### src/rtl/if_id_stage.sv
// Front-end stage: PC register, IF/ID pipeline register, stall/flush FSM and
// counters, plus sticky flags for misuse of the hazard-unit stall interface.
module if_id_stage #(
    parameter int unsigned ADDR_W    = 19,
    parameter int unsigned INSTR_W   = 19,
    parameter int unsigned CNT_W     = 16,
    parameter int unsigned MAX_STALL = 2
) (
    input  logic               clk,
    input  logic               rst,
    input  logic               PCwrite,
    input  logic               IF_IDwrite,
    input  logic               hazard,
    input  logic               branch_taken,
    input  logic [ADDR_W-1:0]  branch_target,
    output logic [ADDR_W-1:0]  imem_addr,
    input  logic [INSTR_W-1:0] imem_data,
    output logic [INSTR_W-1:0] ID_instr,
    output logic [ADDR_W-1:0]  ID_pc,
    output logic               ID_valid,
    output logic [2:0]         IF_rs,
    output logic [2:0]         IF_rt,
    output logic               bubble_out,
    output logic [1:0]         stage_state,
    output logic [CNT_W-1:0]   stall_count,
    output logic [CNT_W-1:0]   flush_count,
    output logic               protocol_err,
    output logic               stall_timeout
);

    typedef enum logic [1:0] {
        RUN   = 2'd0,
        STALL = 2'd1,
        FLUSH = 2'd2
    } state_t;

    // Run length only needs to reach MAX_STALL+1 to detect an over-long stall.
    localparam int unsigned   RUN_W   = $clog2(MAX_STALL + 2);
    localparam logic [RUN_W-1:0] RUN_SAT = RUN_W'(MAX_STALL + 1);

    state_t              state_q, state_d;
    logic [ADDR_W-1:0]   pc_q, pc_d;
    logic [INSTR_W-1:0]  instr_q, instr_d;
    logic [ADDR_W-1:0]   idpc_q, idpc_d;
    logic                valid_q, valid_d;
    logic [CNT_W-1:0]    stall_cnt_q, stall_cnt_d;
    logic [CNT_W-1:0]    flush_cnt_q, flush_cnt_d;
    logic [RUN_W-1:0]    run_q, run_d;
    logic                perr_q, perr_d;
    logic                tmo_q, tmo_d;
    logic                stall_edge;

    assign stall_edge = hazard & ~branch_taken;

    // State register
    always_ff @(posedge clk) begin
        if (rst) begin
            state_q     <= RUN;
            pc_q        <= '0;
            instr_q     <= '0;
            idpc_q      <= '0;
            valid_q     <= 1'b0;
            stall_cnt_q <= '0;
            flush_cnt_q <= '0;
            run_q       <= '0;
            perr_q      <= 1'b0;
            tmo_q       <= 1'b0;
        end else begin
            state_q     <= state_d;
            pc_q        <= pc_d;
            instr_q     <= instr_d;
            idpc_q      <= idpc_d;
            valid_q     <= valid_d;
            stall_cnt_q <= stall_cnt_d;
            flush_cnt_q <= flush_cnt_d;
            run_q       <= run_d;
            perr_q      <= perr_d;
            tmo_q       <= tmo_d;
        end
    end

    // Next-state logic
    always_comb begin
        state_d = RUN;
        if (branch_taken) begin
            state_d = FLUSH;
        end else if (hazard) begin
            state_d = STALL;
        end

        pc_d = pc_q;
        if (branch_taken) begin
            pc_d = branch_target;
        end else if (PCwrite) begin
            pc_d = pc_q + ADDR_W'(1);
        end

        instr_d = instr_q;
        idpc_d  = idpc_q;
        valid_d = valid_q;
        if (branch_taken) begin
            instr_d = '0;
            idpc_d  = '0;
            valid_d = 1'b0;
        end else if (IF_IDwrite) begin
            instr_d = imem_data;
            idpc_d  = pc_q;
            valid_d = 1'b1;
        end

        stall_cnt_d = stall_cnt_q;
        if (stall_edge && stall_cnt_q != '1) begin
            stall_cnt_d = stall_cnt_q + CNT_W'(1);
        end

        flush_cnt_d = flush_cnt_q;
        if (branch_taken && flush_cnt_q != '1) begin
            flush_cnt_d = flush_cnt_q + CNT_W'(1);
        end

        run_d = '0;
        if (stall_edge) begin
            run_d = (run_q == RUN_SAT) ? run_q : run_q + RUN_W'(1);
        end

        // run_q + 1 > MAX_STALL, written without widening the counter
        tmo_d  = tmo_q | (stall_edge & (32'(run_q) >= MAX_STALL));
        perr_d = perr_q | (PCwrite != IF_IDwrite) | (hazard != ~PCwrite);
    end

    // Output logic
    always_comb begin
        stage_state   = state_q;
        bubble_out    = hazard | branch_taken;
        imem_addr     = pc_q;
        ID_instr      = instr_q;
        ID_pc         = idpc_q;
        ID_valid      = valid_q;
        IF_rs         = instr_q[11:9];
        IF_rt         = instr_q[8:6];
        stall_count   = stall_cnt_q;
        flush_count   = flush_cnt_q;
        protocol_err  = perr_q;
        stall_timeout = tmo_q;
    end

endmodule

### config.mk
export PLATFORM = ihp-sg13g2
export DESIGN_NAME = if_id_stage
export DESIGN_NICKNAME = d
export VERILOG_FILES = /design/src/rtl/if_id_stage.sv
export SDC_FILE = /design/constraint.sdc
export NUM_CORES = 1
export LEC_CHECK = 0
export ABC_AREA = 1
export BUFFER_PORTS_ARGS = -buffer_cell sg13g2_buf_2
export CORE_AREA = 20 20 120 172
export DETAILED_ROUTE_END_ITERATION = 6
export DIE_AREA = 0 0 140 192
export GPL_ROUTABILITY_DRIVEN = 1
export GPL_TIMING_DRIVEN = 0
export PLACE_DENSITY = 0.88
export SKIP_CTS_REPAIR_TIMING = 1
export SYNTH_ARGS = -nofsm -noshare
export SYNTH_HDL_FRONTEND = slang
export SYNTH_SLANG_ARGS = --single-unit
### constraint.sdc
create_clock -name clk -period 3.9 [get_ports clk]
set_input_delay 0 -clock clk [delete_from_list [all_inputs] [get_ports clk]]
set_output_delay 0 -clock clk [all_outputs]
set_load 0.005 [all_outputs]
==> results list, run 1 <==
* Die footprint: 26,880 um^2
* Die Wd: 140 um
- Max clock buf depth: 2
* Total wire length: 23.70 mm
* Violation count after the first detailed-route iteration: 461
* Biggest cell delay along the critical path: 290 ps
- Crit path launch type: flop
- Worst Path Max Fanout: 5
- In the final timing run, aggregate negative setup slack is 0 ps.
- For this run, design rule violations remaining after detail routing come to 0.
- For this block, the via count after detailed routing is 4,944.
- Hold violation count in the final report: 0
* F_max: 471.3 MHz
- Period utilisation layout: 0.5441
- Leakage: 280.6 nW
- The number of buffers and inverters on the critical path is 0.
- The via count of the first global-routing pass came to 4,290.
- The share of the Yosys chip area taken by registers is 0.5799.
- The compound-cell area share of the yosys netlist came to 0.1433.
- Outcome: finished, violations left
* Core Area: 14,720 um^2
- Worst vdd ir: 3.345 mV
* Clk pin slew, worst setup/hold paths: 30 ps
- The max-slew violation count came to 0.
* Area Growth Syn to Fin: 43.85%
* Cell depth of the worst min-delay path: 2
- Worst slew pin tran: 288.5 ps
* Number of cells produced by synthesis: 514
- Data on the critical path is required at its endpoint by 4070 ps.
* Final Wtd Congestion: 0.5888
* Unrepaired setup endpoints after global routing: false
- Source of the worst register-to-register timing path: imem_addr[1]$_SDFFE_PP0P_
- Placement Rows: 39
* Most frequent cell on the critical path: sg13g2_nor3_2
- Max Cap Violations: 0
* Crit path arrival time: 2290 ps
* Worst Setup End Kind: flop
- The tree built by TritonCTS fans out to 96 sinks.
- Flop-to-flop setup slack: 1780 ps
- Power spread over the standard cell area amounts to 212.1 nW/um^2.
* Xor/xnor share of the synthesized area: 0
- Critical path class: flop to flop
- Clock Tree Root: sg13g2_buf_8
- The first global-routing pass estimated 29.97 mm of wire.
* Maximum number of pins on one net before global-route repair: 17
* Cell type group with the largest total delay on the critical path: simple AND/OR/NAND/NOR gates
- The first detailed-routing pass ran for 5 iterations.
* Unique masters post-synth: 25
* Source of the worst hold timing path: rst
- Tap insertion was completed with 0 tapcells.
- Max-slew headroom: 0.8849
- Port buffering added 142 buffers.
* Vertical extent of the die: 192 um
- Total power: 0.002474 W
* Dominant synthesized flop cell: sg13g2_dfrbpq_1
* Total overflow reported by the global router: 0
* Slowest cell on the critical path: sg13g2_nand4_1
- Hold Path End: stage_state[1]$_SDFF_PP0_
* Number of clock buffers inserted by TritonCTS: 17
- Setup violations remaining at the end of the flow were counted as 0.
- Number of max-fanout violations in the final report: 1
- Post-detailed-route count of antenna-violating nets: 0
- Leading cell type in the layout, fill and taps excluded: sg13g2_buf_2
- Critical path depth: 12
* Via density per instance: 5.949
* Largest family of logic cells by synthesized area: simple AND/OR/NAND/NOR gates
- Clock tree from TritonCTS: built
- Worst setup skew after layout: 10.13 ps
- Diode insertion count for antenna repair: 0
- Reg2reg path depth: 12
- Number of register bits inferred by synthesis: 96
- Multiplexer share of the synthesized area: 0
* Number of H-tree levels: 4
- Summing every instance area after synthesis gives 8110 um^2.
- Fraction of final layout cells sized beyond drive strength 1: 0.2034
* Total of warnings raised by yosys: 1
* Commonest cells after routing, fill and taps aside: sg13g2_buf_2, sg13g2_dfrbpq_1, sg13g2_tiehi, sg13g2_inv_1, sg13g2_a21oi_1
- The endpoint identified for the worst register-to-register timing path is imem_addr[18]$_SDFFE_PP0P_.
* Average cell area after synthesis: 15.78 um^2
- The HPWL after detailed placement is 16.88 mm.
- Number of top-level pins: 145
- Of the total synthesized cell area, the portion taken by AND, OR, NAND and NOR gates is 0.1978.
- Failing checks: fanout limit
* Number of antenna violations at the first check in global routing: 0
- After detailed routing, the average wire length per cell comes to 28.52 um.
- After the last flow step, the layout net total stands at 877.
- Insertion delay of the later-clocked pin in the worst-skew pair: 300 ps
- Initial core utilization: 0.5510
- The smallest clock period supported by the final layout is computed as 2122 ps.
* Global router's overall resource usage: 0.1023
- The worst hold path belongs to the class input port to flop.
* Cell chain of the critical path: nand2_2, nor3_2, nand4_1, nor3_2, nand3_1, nor3_2, nand3_1, nor3_2, nand2_2, nand2_1, nand3_1, a21oi_1
==> worst reg2reg max path, stage by stage, from the launching register on <==
cell             delay, ps
sg13g2_dfrbpq_1        240
sg13g2_nand2_2         100
sg13g2_nor3_2          130
sg13g2_nand4_1         290
sg13g2_nor3_2          190
sg13g2_nand3_1         260
sg13g2_nor3_2          150
sg13g2_nand3_1         200
sg13g2_nor3_2          160
sg13g2_nand2_2          80
sg13g2_nand2_1          40
sg13g2_nand3_1          70
sg13g2_a21oi_1          80
==> report_power, final <==
| group | total, W | internal [W] | switching (W) |
|---|---|---|---|
| sequential | 0.00139 | 0.00137 | 0.0000161 |
| clock | 0.000925 | 0.000614 | 0.000312 |
| combinational | 0.000163 | 0.0000723 | 0.0000909 |
==> registers in the layout, indices dropped and copies added, names as in the netlist <==
register / flops
ID_pc: 19
imem_addr: 19
stall_timeout: 1
flush_count: 16
stage_state: 2
ID_valid: 1
run_q: 2
stall_count: 16
protocol_err: 1
ID_instr: 19
==> cell families after synthesis <==
family	count (synthesis)
AND/OR/NAND/NOR	187
AO/OA/AOI/OAI	124
buffers and inverters	106
flip-flops	96
other	1
==> metal layers <==
metal,share of wire,routed length (um),track usage
Metal2,0.54,12830,0.2910
Metal3,0.35,8318,0.1292
Metal4,0.11,2552,0.01190
Metal5,0,0,0
==> final cells by class <==
class	instances	area, um^2
Sequential cell	96	4703
Inverter	77	420.9
Fill cell	584	3052
Buffer	29	212.3
Tie cell	96	696.7
Multi-Input combinational cell	311	2767
Clock buffer	17	749.3
Timing Repair Buffer	205	2117
==> worst max-delay path by stage <==
stage                                         start                         end
after floorplan           imem_addr[1]$_SDFFE_PP0P_  imem_addr[18]$_SDFFE_PP0P_
after global placement    imem_addr[1]$_SDFFE_PP0P_  imem_addr[18]$_SDFFE_PP0P_
final                     imem_addr[1]$_SDFFE_PP0P_  imem_addr[18]$_SDFFE_PP0P_
after global routing      imem_addr[1]$_SDFFE_PP0P_  imem_addr[18]$_SDFFE_PP0P_
after CTS                 imem_addr[1]$_SDFFE_PP0P_  imem_addr[18]$_SDFFE_PP0P_
after detailed placement  imem_addr[1]$_SDFFE_PP0P_  imem_addr[18]$_SDFFE_PP0P_
==> cells in the mapped netlist (4+ instances only) <==
cell type,count,area (um^2)
sg13g2_a22oi_1,16,173.6
sg13g2_inv_1,76,413.7
sg13g2_buf_1,28,203.2
sg13g2_nor3_1,39,353.8
sg13g2_a21oi_1,64,580.6
sg13g2_o21ai_1,42,381.0
sg13g2_nor3_2,4,65.32
sg13g2_dfrbpq_1,96,4703
sg13g2_nor2b_1,11,99.79
sg13g2_nand2_1,26,188.7
sg13g2_nand3b_1,5,63.50
sg13g2_nor2_1,61,442.7
sg13g2_nand3_1,28,254.0
==> metrics by stage <==
stage          hold WS (ps)  instance area [um^2]  setup slack [ps]  cells    util
2_1_floorplan         81.92                  8800              2252    609       -
3_3_place_gp          173.8                 10090              1947    751  0.6854
3_5_place_dp          177.3                 10250              1873    773  0.6963
4_1_cts              -145.0                 11000              1860    790  0.7472
5_1_grt               30.33                 11670              1642    831  0.7927
6_report              5.231                 11670              1778    831  0.7927
Power figures use the tool's default switching activity.
==> run 2, diff against run 1 <==
--- a/config.mk
+++ b/config.mk
@@ -7,12 +7,12 @@
 export LEC_CHECK = 0
 export ABC_AREA = 1
 export BUFFER_PORTS_ARGS = -buffer_cell sg13g2_buf_2
-export CORE_AREA = 20 20 120 172
+export CORE_AREA = 20 20 123 177
 export DETAILED_ROUTE_END_ITERATION = 6
-export DIE_AREA = 0 0 140 192
+export DIE_AREA = 0 0 143 197
 export GPL_ROUTABILITY_DRIVEN = 1
 export GPL_TIMING_DRIVEN = 0
-export PLACE_DENSITY = 0.88
+export PLACE_DENSITY = 0.84
 export SKIP_CTS_REPAIR_TIMING = 1
 export SYNTH_ARGS = -nofsm -noshare
 export SYNTH_HDL_FRONTEND = slang
==> constraint.sdc (replaced) <==
create_clock -name clk -period 2.22 [get_ports clk]
set_input_delay 0 -clock clk [delete_from_list [all_inputs] [get_ports clk]]
set_output_delay 0 -clock clk [all_outputs]
set_load 0.005 [all_outputs]
==> run 2 against run 1 <==
Net effect:
- the flow finishes with violations (hold timing, fanout limit)
- global-route usage is 0.65 points lower
- first-iteration DRC count down 39%
- die area increased by 4.8%
- routed wire length decreased by 8.1%
- setup slack lost 1600 ps
- highest routed layer unchanged
==> results list, run 2 (synthesis results as in run 1) <==
- The flow ran to the end, but the final reports show violations.
- The final reports fail on hold timing, fanout limit.
- Die footprint: 28,170 um^2 (+4.8%)
- The required time of the critical path is 2380 ps (-1690 ps).
- Insertion delay of the later-clocked pin in the worst-skew pair: 290 ps (about the same)
- The largest fanout on the critical path is 5 (unchanged).
- Post-Route Setup TNS: 0 ps (unchanged)
- The final routed DRC violation total came to 0 (unchanged).
* Cell type group with the largest total delay on the critical path: simple AND/OR/NAND/NOR gates
* Vertical extent of the die: 197 um (+2.6%)
- Diode insertion count for antenna repair: 0 (unchanged)
- Vias: 4,661 (-5.7%)
* Endpoints failing setup: 0 (unchanged)
- Number of buffer and inverter stages on the critical path: 1 (+1)
- The number of design-rule violations left by the first detailed-router iteration is 281 (-39%).
* Number of antenna violations at the first check in global routing: 0 (unchanged)
* Fraction of final layout cells sized beyond drive strength 1: 0.2043 (+0.0009575)
- Max-slew headroom: 0.8967 (+0.01173)
- Crit path arrival time: 2190 ps (-100 ps)
- Fill cell instance count of the final layout: 662 (+13%)
* F_max: 492.7 MHz (+4.5%)
- Number of sinks handled by clock tree synthesis: 96 (unchanged)
- The worst setup path is captured at a flop.
* Hold slack: -7.113 ps (-12.34 ps)
- The number of cell rows came to 40 (+2.6%).
* Length of the first detailed-routing pass in iterations: 4 (-1)
- Final Wtd Congestion: 0.5439 (-7.6%)
* Cell chain of the critical path: nand2_2, nor3_2, nand4_1, nor3_2, nand3_1, buf_4, nor3_2, nand3_1, nor3_2, nand2_2, nand2_1, nand3_1, a21oi_1
- Area Growth Syn to Fin: 44.03%
- The transition time of the tightest slew-check pin is 259.1 ps (-29.42 ps).
* Max clock buf depth: 2 (unchanged)
- Core Area: 15,530 um^2 (+5.5%)
* Clock Tree Root: sg13g2_buf_8
- Worst hold-check path type: input port to flop
- The H-tree depth was 4 (unchanged).
- The library cell used most frequently in the layout, excluding fill and tap cells, is sg13g2_buf_2.
- The top cell types in the final layout, fill and taps aside, are sg13g2_buf_2, sg13g2_dfrbpq_1, sg13g2_tiehi, sg13g2_inv_1, sg13g2_a21oi_1.
- The largest net degree at the start of global routing is 17 (unchanged).
- The highest ir drop seen on vdd came to 3.220 mV (-3.7%).
- I/O Buffers: 142 (unchanged)
- Total power: 0.004299 W (+74%)
- The largest stage delay on the critical path was 260 ps (-30 ps).
* Most frequent cell on the critical path: sg13g2_nor3_2
* Number of top-level pins: 145 (unchanged)
- Unrepaired setup endpoints after global routing: false
- The minimum clock period came to 2030 ps (-92.15 ps).
- The inserted tap cell count is 0 (unchanged).
* Initial core utilization: 0.5222 (-0.02884)
- The number of violations of the max-capacitance limit was 0 (unchanged).
- The overall global routing resource usage was 0.09589 (-0.006455).
- The slowest stage of the critical path is the sg13g2_nand4_1 cell.
- The total count of hold-check failures in the final report came to 1 (+1).
* Worst setup skew after layout: 3.461 ps (-6.665 ps)
* Clk pin slew, worst setup/hold paths: 30 ps (about the same)
- Leakage: 327.1 nW (+17%)
* Crit path launch type: flop
- The post-detailed-route count of antenna-violating nets came to 0 (unchanged).
- Final slew viol count: 0 (unchanged)
- The total overflow reported by the global router is 0 (unchanged).
* Wire length of the first global-routing pass: 29.61 mm (-1.2%)
* Period utilisation layout: 0.9143 (+0.3702)
* Critical path class: flop to flop
- The number of max-fanout violations in the final report was 1 (unchanged).
- The areal power density over the cells was 368.0 nW/um^2 (+74%).
- The total CTS buffers is 17 (unchanged).
* Die Wd: 143 um (+2.1%)
- Detailed-route wire length per cell: 26.17 um (-8.2%)
* Via density per instance: 5.602 (-5.8%)
* Clock tree from TritonCTS: built
* Via count of the first global-routing pass: 4,209 (-1.9%)
* Total wire length: 21.78 mm (-8.1%)
* Placed wire-length estimate: 16.65 mm (-1.4%)
- Post-layout net count: 878 (+0.11%)
[run 2: layer usage]
metal   GRT usage  part of all wire  routed length, um
Metal5          0                 0                  0
Metal4   0.005653             0.065               1420
Metal2     0.2646              0.56              12220
Metal3     0.1280              0.37               8139
[run 2: power breakdown]
group | switching (W) | internal, W
clock | 0.000508 | 0.00108
combinational | 0.000152 | 0.000127
sequential | 0.0000277 | 0.00241
[run 2: metrics by stage]
step | cells | utilization | cell area [um^2] | setup slack (ps)
after global routing | 832 | 0.7521 | 11680 | 55.67
final | 832 | 0.7521 | 11680 | 190.2
after detailed placement | 773 | 0.6598 | 10250 | 163.8
after global placement | 751 | 0.6495 | 10090 | 233.1
after CTS | 790 | 0.7081 | 11000 | 130.5
after floorplan | 609 | - | 8800 | 572.0
[run 2: layout make-up]
class | instances | area (um^2) | share of cell area
inverter | 77 | 420.9 | 0.03604
buffer | 29 | 212.3 | 0.01817
clock buffer | 17 | 749.3 | 0.06415
timing repair buffer | 206 | 2132 | 0.1825
tie | 96 | 696.7 | 0.05965
multi-input combinational | 311 | 2767 | 0.2369
sequential | 96 | 4703 | 0.4026
[run 2: path summary, 6_finish.rpt]
kind | start | endpoint | slack, ps | depth (start not counted)
min reg2reg | run_q[0]$_SDFFE_PP0N_ | run_q[0]$_SDFFE_PP0N_ | 290 | 1
min | rst | stage_state[1]$_SDFF_PP0_ | -7 | 2
max | imem_addr[1]$_SDFFE_PP0P_ | imem_addr[18]$_SDFFE_PP0P_ | 190 | 13
max reg2reg | imem_addr[1]$_SDFFE_PP0P_ | imem_addr[18]$_SDFFE_PP0P_ | 190 | 13
==> run 3, diff against run 2 <==
--- a/config.mk
+++ b/config.mk
@@ -12,6 +12,7 @@
 export DIE_AREA = 0 0 143 197
 export GPL_ROUTABILITY_DRIVEN = 1
 export GPL_TIMING_DRIVEN = 0
+export MAX_ROUTING_LAYER = Metal4
 export PLACE_DENSITY = 0.84
 export SKIP_CTS_REPAIR_TIMING = 1
 export SYNTH_ARGS = -nofsm -noshare
==> run 3 against run 2 <==
Net effect:
- the flow still finishes with violations (hold timing, fanout limit)
- sequential power hardly changed
- hold slack gained 1.7 ps
- setup slack better by 5.6 ps
- combinational power is essentially flat
- utilization unchanged
- via count fell by 1.3%
- critical endpoint unchanged
- largest cell class unchanged
==> results list, run 3 (synthesis results as in run 1) <==
- Number of H-tree levels: 4 (unchanged)
- Outcome: finished, violations left
- Diode insertion count for antenna repair: 0 (unchanged)
- The number of buffers and inverters on the critical path is 1 (unchanged).
* Maximum number of pins on one net before global-route repair: 17 (unchanged)
* Worst vdd ir: 3.225 mV (+0.14%)
* Portion of total power attributed to sequential cells: 0.567 (about the same)
* Area used by sequential logic in the layout: 4703 um^2 (unchanged)
- Worst slew pin tran: 249.0 ps (-10.04 ps)
- The critical path is of the flop to flop type.
- The total vias in the final route was 4,601 (-1.3%).
* Final critical-path required period: 2024 ps (-5.632 ps)
- Commonest cells after routing, fill and taps aside: sg13g2_buf_2, sg13g2_dfrbpq_1, sg13g2_tiehi, sg13g2_inv_1, sg13g2_a21oi_1
- Post-detailed-route count of antenna-violating nets: 0 (unchanged)
- Top metal layer carrying routed signals: Metal4
* Biggest cell delay along the critical path: 250 ps (about the same)
- The max-slew headroom at the worst pin is 0.9007 (+0.004002).
* Critical path required time: 2380 ps (about the same)
- Cell depth of the worst min-delay path: 2 (unchanged)
- Source of the worst register-to-register timing path: imem_addr[1]$_SDFFE_PP0P_
* Number of sinks handled by clock tree synthesis: 96 (unchanged)
* Final slew viol count: 0 (unchanged)
* Metal2 layer wirelength in the final routing: 12.28 mm (+0.53%)
- The final critical-path setup slack came to 195.9 ps (+5.632 ps).
- Fill cell instance count of the final layout: 662 (unchanged)
* Leading cell type in the layout, fill and taps excluded: sg13g2_buf_2
- Via count of the first global-routing pass: 4,225 (+0.38%)
- The total overflow reported by the global router is 0 (unchanged).
* Violation count after the first detailed-route iteration: 322 (+15%)
- The part of the power in the clock network came to 0.368 (about the same).
- TritonCTS built the clock tree.
- Most frequent cell on the critical path: sg13g2_nor3_2
- The number of nets at the end of the flow is 878 (unchanged).
* F_max: 494.0 MHz (+0.28%)
* Cell type group with the largest total delay on the critical path: simple AND/OR/NAND/NOR gates
- The total length of routed wires was 21.78 mm (about the same).
- Max clock buf depth: 2 (unchanged)
- Initial core utilization: 0.5222 (unchanged)
- Power Dens Cells: 367.6 nW/um^2 (-0.12%)
* Internal: 0.003610 W (unchanged)
- Sw Share: 0.1591 (-0.001044)
* Worst setup skew after layout: 3.862 ps (+0.4018 ps)
* Worst hold-check path type: input port to flop
- The Metal4 wirelength from detailed routing was 1.420 mm (unchanged).
- Wire length on Metal3: 8.078 mm (-0.75%)
* Placed wire-length estimate: 16.65 mm (unchanged)
* Clk pin slew, worst setup/hold paths: 30 ps (about the same)
* Hold slack: -5.449 ps (+1.664 ps)
* Placement Rows: 40 (unchanged)
* Leakage: 327.1 nW (unchanged)
- The worst hold path terminates at stage_state[1]$_SDFF_PP0_.
- The total stage count of the critical path is 13 (unchanged).
* Length of the first detailed-routing pass in iterations: 4 (unchanged)
- Traced cell by cell, the critical path runs through nand2_2, nor3_2, nand4_1, nor3_2, nand3_1, buf_4, nor3_2, nand3_1, nor3_2, nand2_2, nand2_1, nand3_1, a21oi_1.
- The total count of hold-check failures in the final report was 1 (unchanged).
* Area Growth Syn to Fin: 44.03% (unchanged)
* Total net switching power: 0.0006831 W (-0.78%)
* Number of antenna violations at the first check in global routing: 0 (unchanged)
* Utilization of the core after routing: 0.7521 (unchanged)
- Core Area: 15,530 um^2 (unchanged)
- The worst setup path is launched from a flop.
- The worst-case setup slack after placement came to 163.8 ps (unchanged).
- The share of cells above drive strength 1 was 0.2043 (unchanged).
- The first-pass GRT wire length came to 29.72 mm (+0.39%).
- Number of max-fanout violations in the final report: 1 (unchanged)
* DR DRC count: 0 (unchanged)
* Vertical extent of the die: 197 um (unchanged)
- Post-Route Setup TNS: 0 ps (unchanged)
* Final Wtd Congestion: 0.6770 (+24%)
* Insertion delay of the later-clocked pin in the worst-skew pair: 290 ps (about the same)
- The largest fanout on the critical path came to 5 (unchanged).
* Max Cap Violations: 0 (unchanged)
- The total power is 0.004293 W (-0.12%).
- Number of well-tap cells placed: 0 (unchanged)
- Die footprint: 28,170 um^2 (unchanged)
* Failing checks: hold timing, fanout limit
- Number of top-level pins: 145 (unchanged)
- The overall global routing resource usage is 0.1323 (+0.03646).
- The startpoint identified for the worst hold timing path is rst.
- The number of buffers added on ports was 142 (unchanged).
- Setup repair after global routing left no endpoint under its margin.
- Clock Tree Root: sg13g2_buf_8
- The wire length per cell came to 26.18 um (about the same).
- Period utilisation layout: 0.9118 (-0.002537)
- The data arrival time of the critical path is 2190 ps (about the same).
- Number of clock buffers inserted by TritonCTS: 17 (unchanged)
- The die outline width was 143 um (unchanged).
- Total area of multi-input combinational cells: 2767 um^2 (unchanged)
- In this run the critical register-to-register path is captured at imem_addr[18]$_SDFFE_PP0P_.
* Endpoints failing setup: 0 (unchanged)
* Share of total power in combinational logic: 0.065 (about the same)
- Flop-to-flop setup slack: 200 ps (about the same)
- Among all stages on the critical path, the largest delay is contributed by sg13g2_nand4_1.
- The number of cells on the worst reg-to-reg path came to 13 (unchanged).
- Via density per instance: 5.530 (-1.3%)
- Worst Setup End Kind: flop
-- run 3: cell counts in the layout (fill, tap and decap cells not counted) --
Identical to the previous run, type by type.
-- run 3: worst max-delay path by stage --
stage / to / from / slack, ps
floorplan: imem_addr[18]$_SDFFE_PP0P_ / imem_addr[1]$_SDFFE_PP0P_ / 570
global placement: imem_addr[18]$_SDFFE_PP0P_ / imem_addr[1]$_SDFFE_PP0P_ / 230
detailed placement: imem_addr[18]$_SDFFE_PP0P_ / imem_addr[1]$_SDFFE_PP0P_ / 160
CTS: imem_addr[18]$_SDFFE_PP0P_ / imem_addr[1]$_SDFFE_PP0P_ / 130
global route: imem_addr[18]$_SDFFE_PP0P_ / imem_addr[1]$_SDFFE_PP0P_ / 60
finish: imem_addr[18]$_SDFFE_PP0P_ / imem_addr[1]$_SDFFE_PP0P_ / 200
-- run 3: power by group through the flow --
stage	sequential, W	combinational (W)	clock (W)
after detailed placement	0.00245	0.000224	0
after floorplan	0.00245	0.000103	0
after CTS	0.00243	0.000226	0.00159
after global routing	0.00244	0.000307	0.00167
final	0.00243	0.000279	0.00158
after global placement	0.00245	0.000206	0
-- run 3: stage by stage --
| step | cell area (um^2) | std cells | hold WS, ps |
|---|---|---|---|
| global route | 11680 | 832 | 16.67 |
| detailed placement | 10250 | 773 | 176.8 |
| global placement | 10090 | 751 | 174.7 |
| floorplan | 8800 | 609 | 81.92 |
| finish | 11680 | 832 | -5.449 |
| CTS | 11000 | 790 | -140.6 |
-- run 3: layer usage --
layer,GRT usage,vias up
Metal5,-,-
Metal4,0.005653,0
Metal3,0.1280,180
Metal2,0.2646,2090
Metal1,-,2331
-- run 3: final cells by class --
type                            instances  area share
Tie cell                               96     0.05965
Multi-Input combinational cell        311      0.2369
Timing Repair Buffer                  206      0.1825
Clock buffer                           17     0.06415
Buffer                                 29     0.01817
Inverter                               77     0.03604
Sequential cell                        96      0.4026
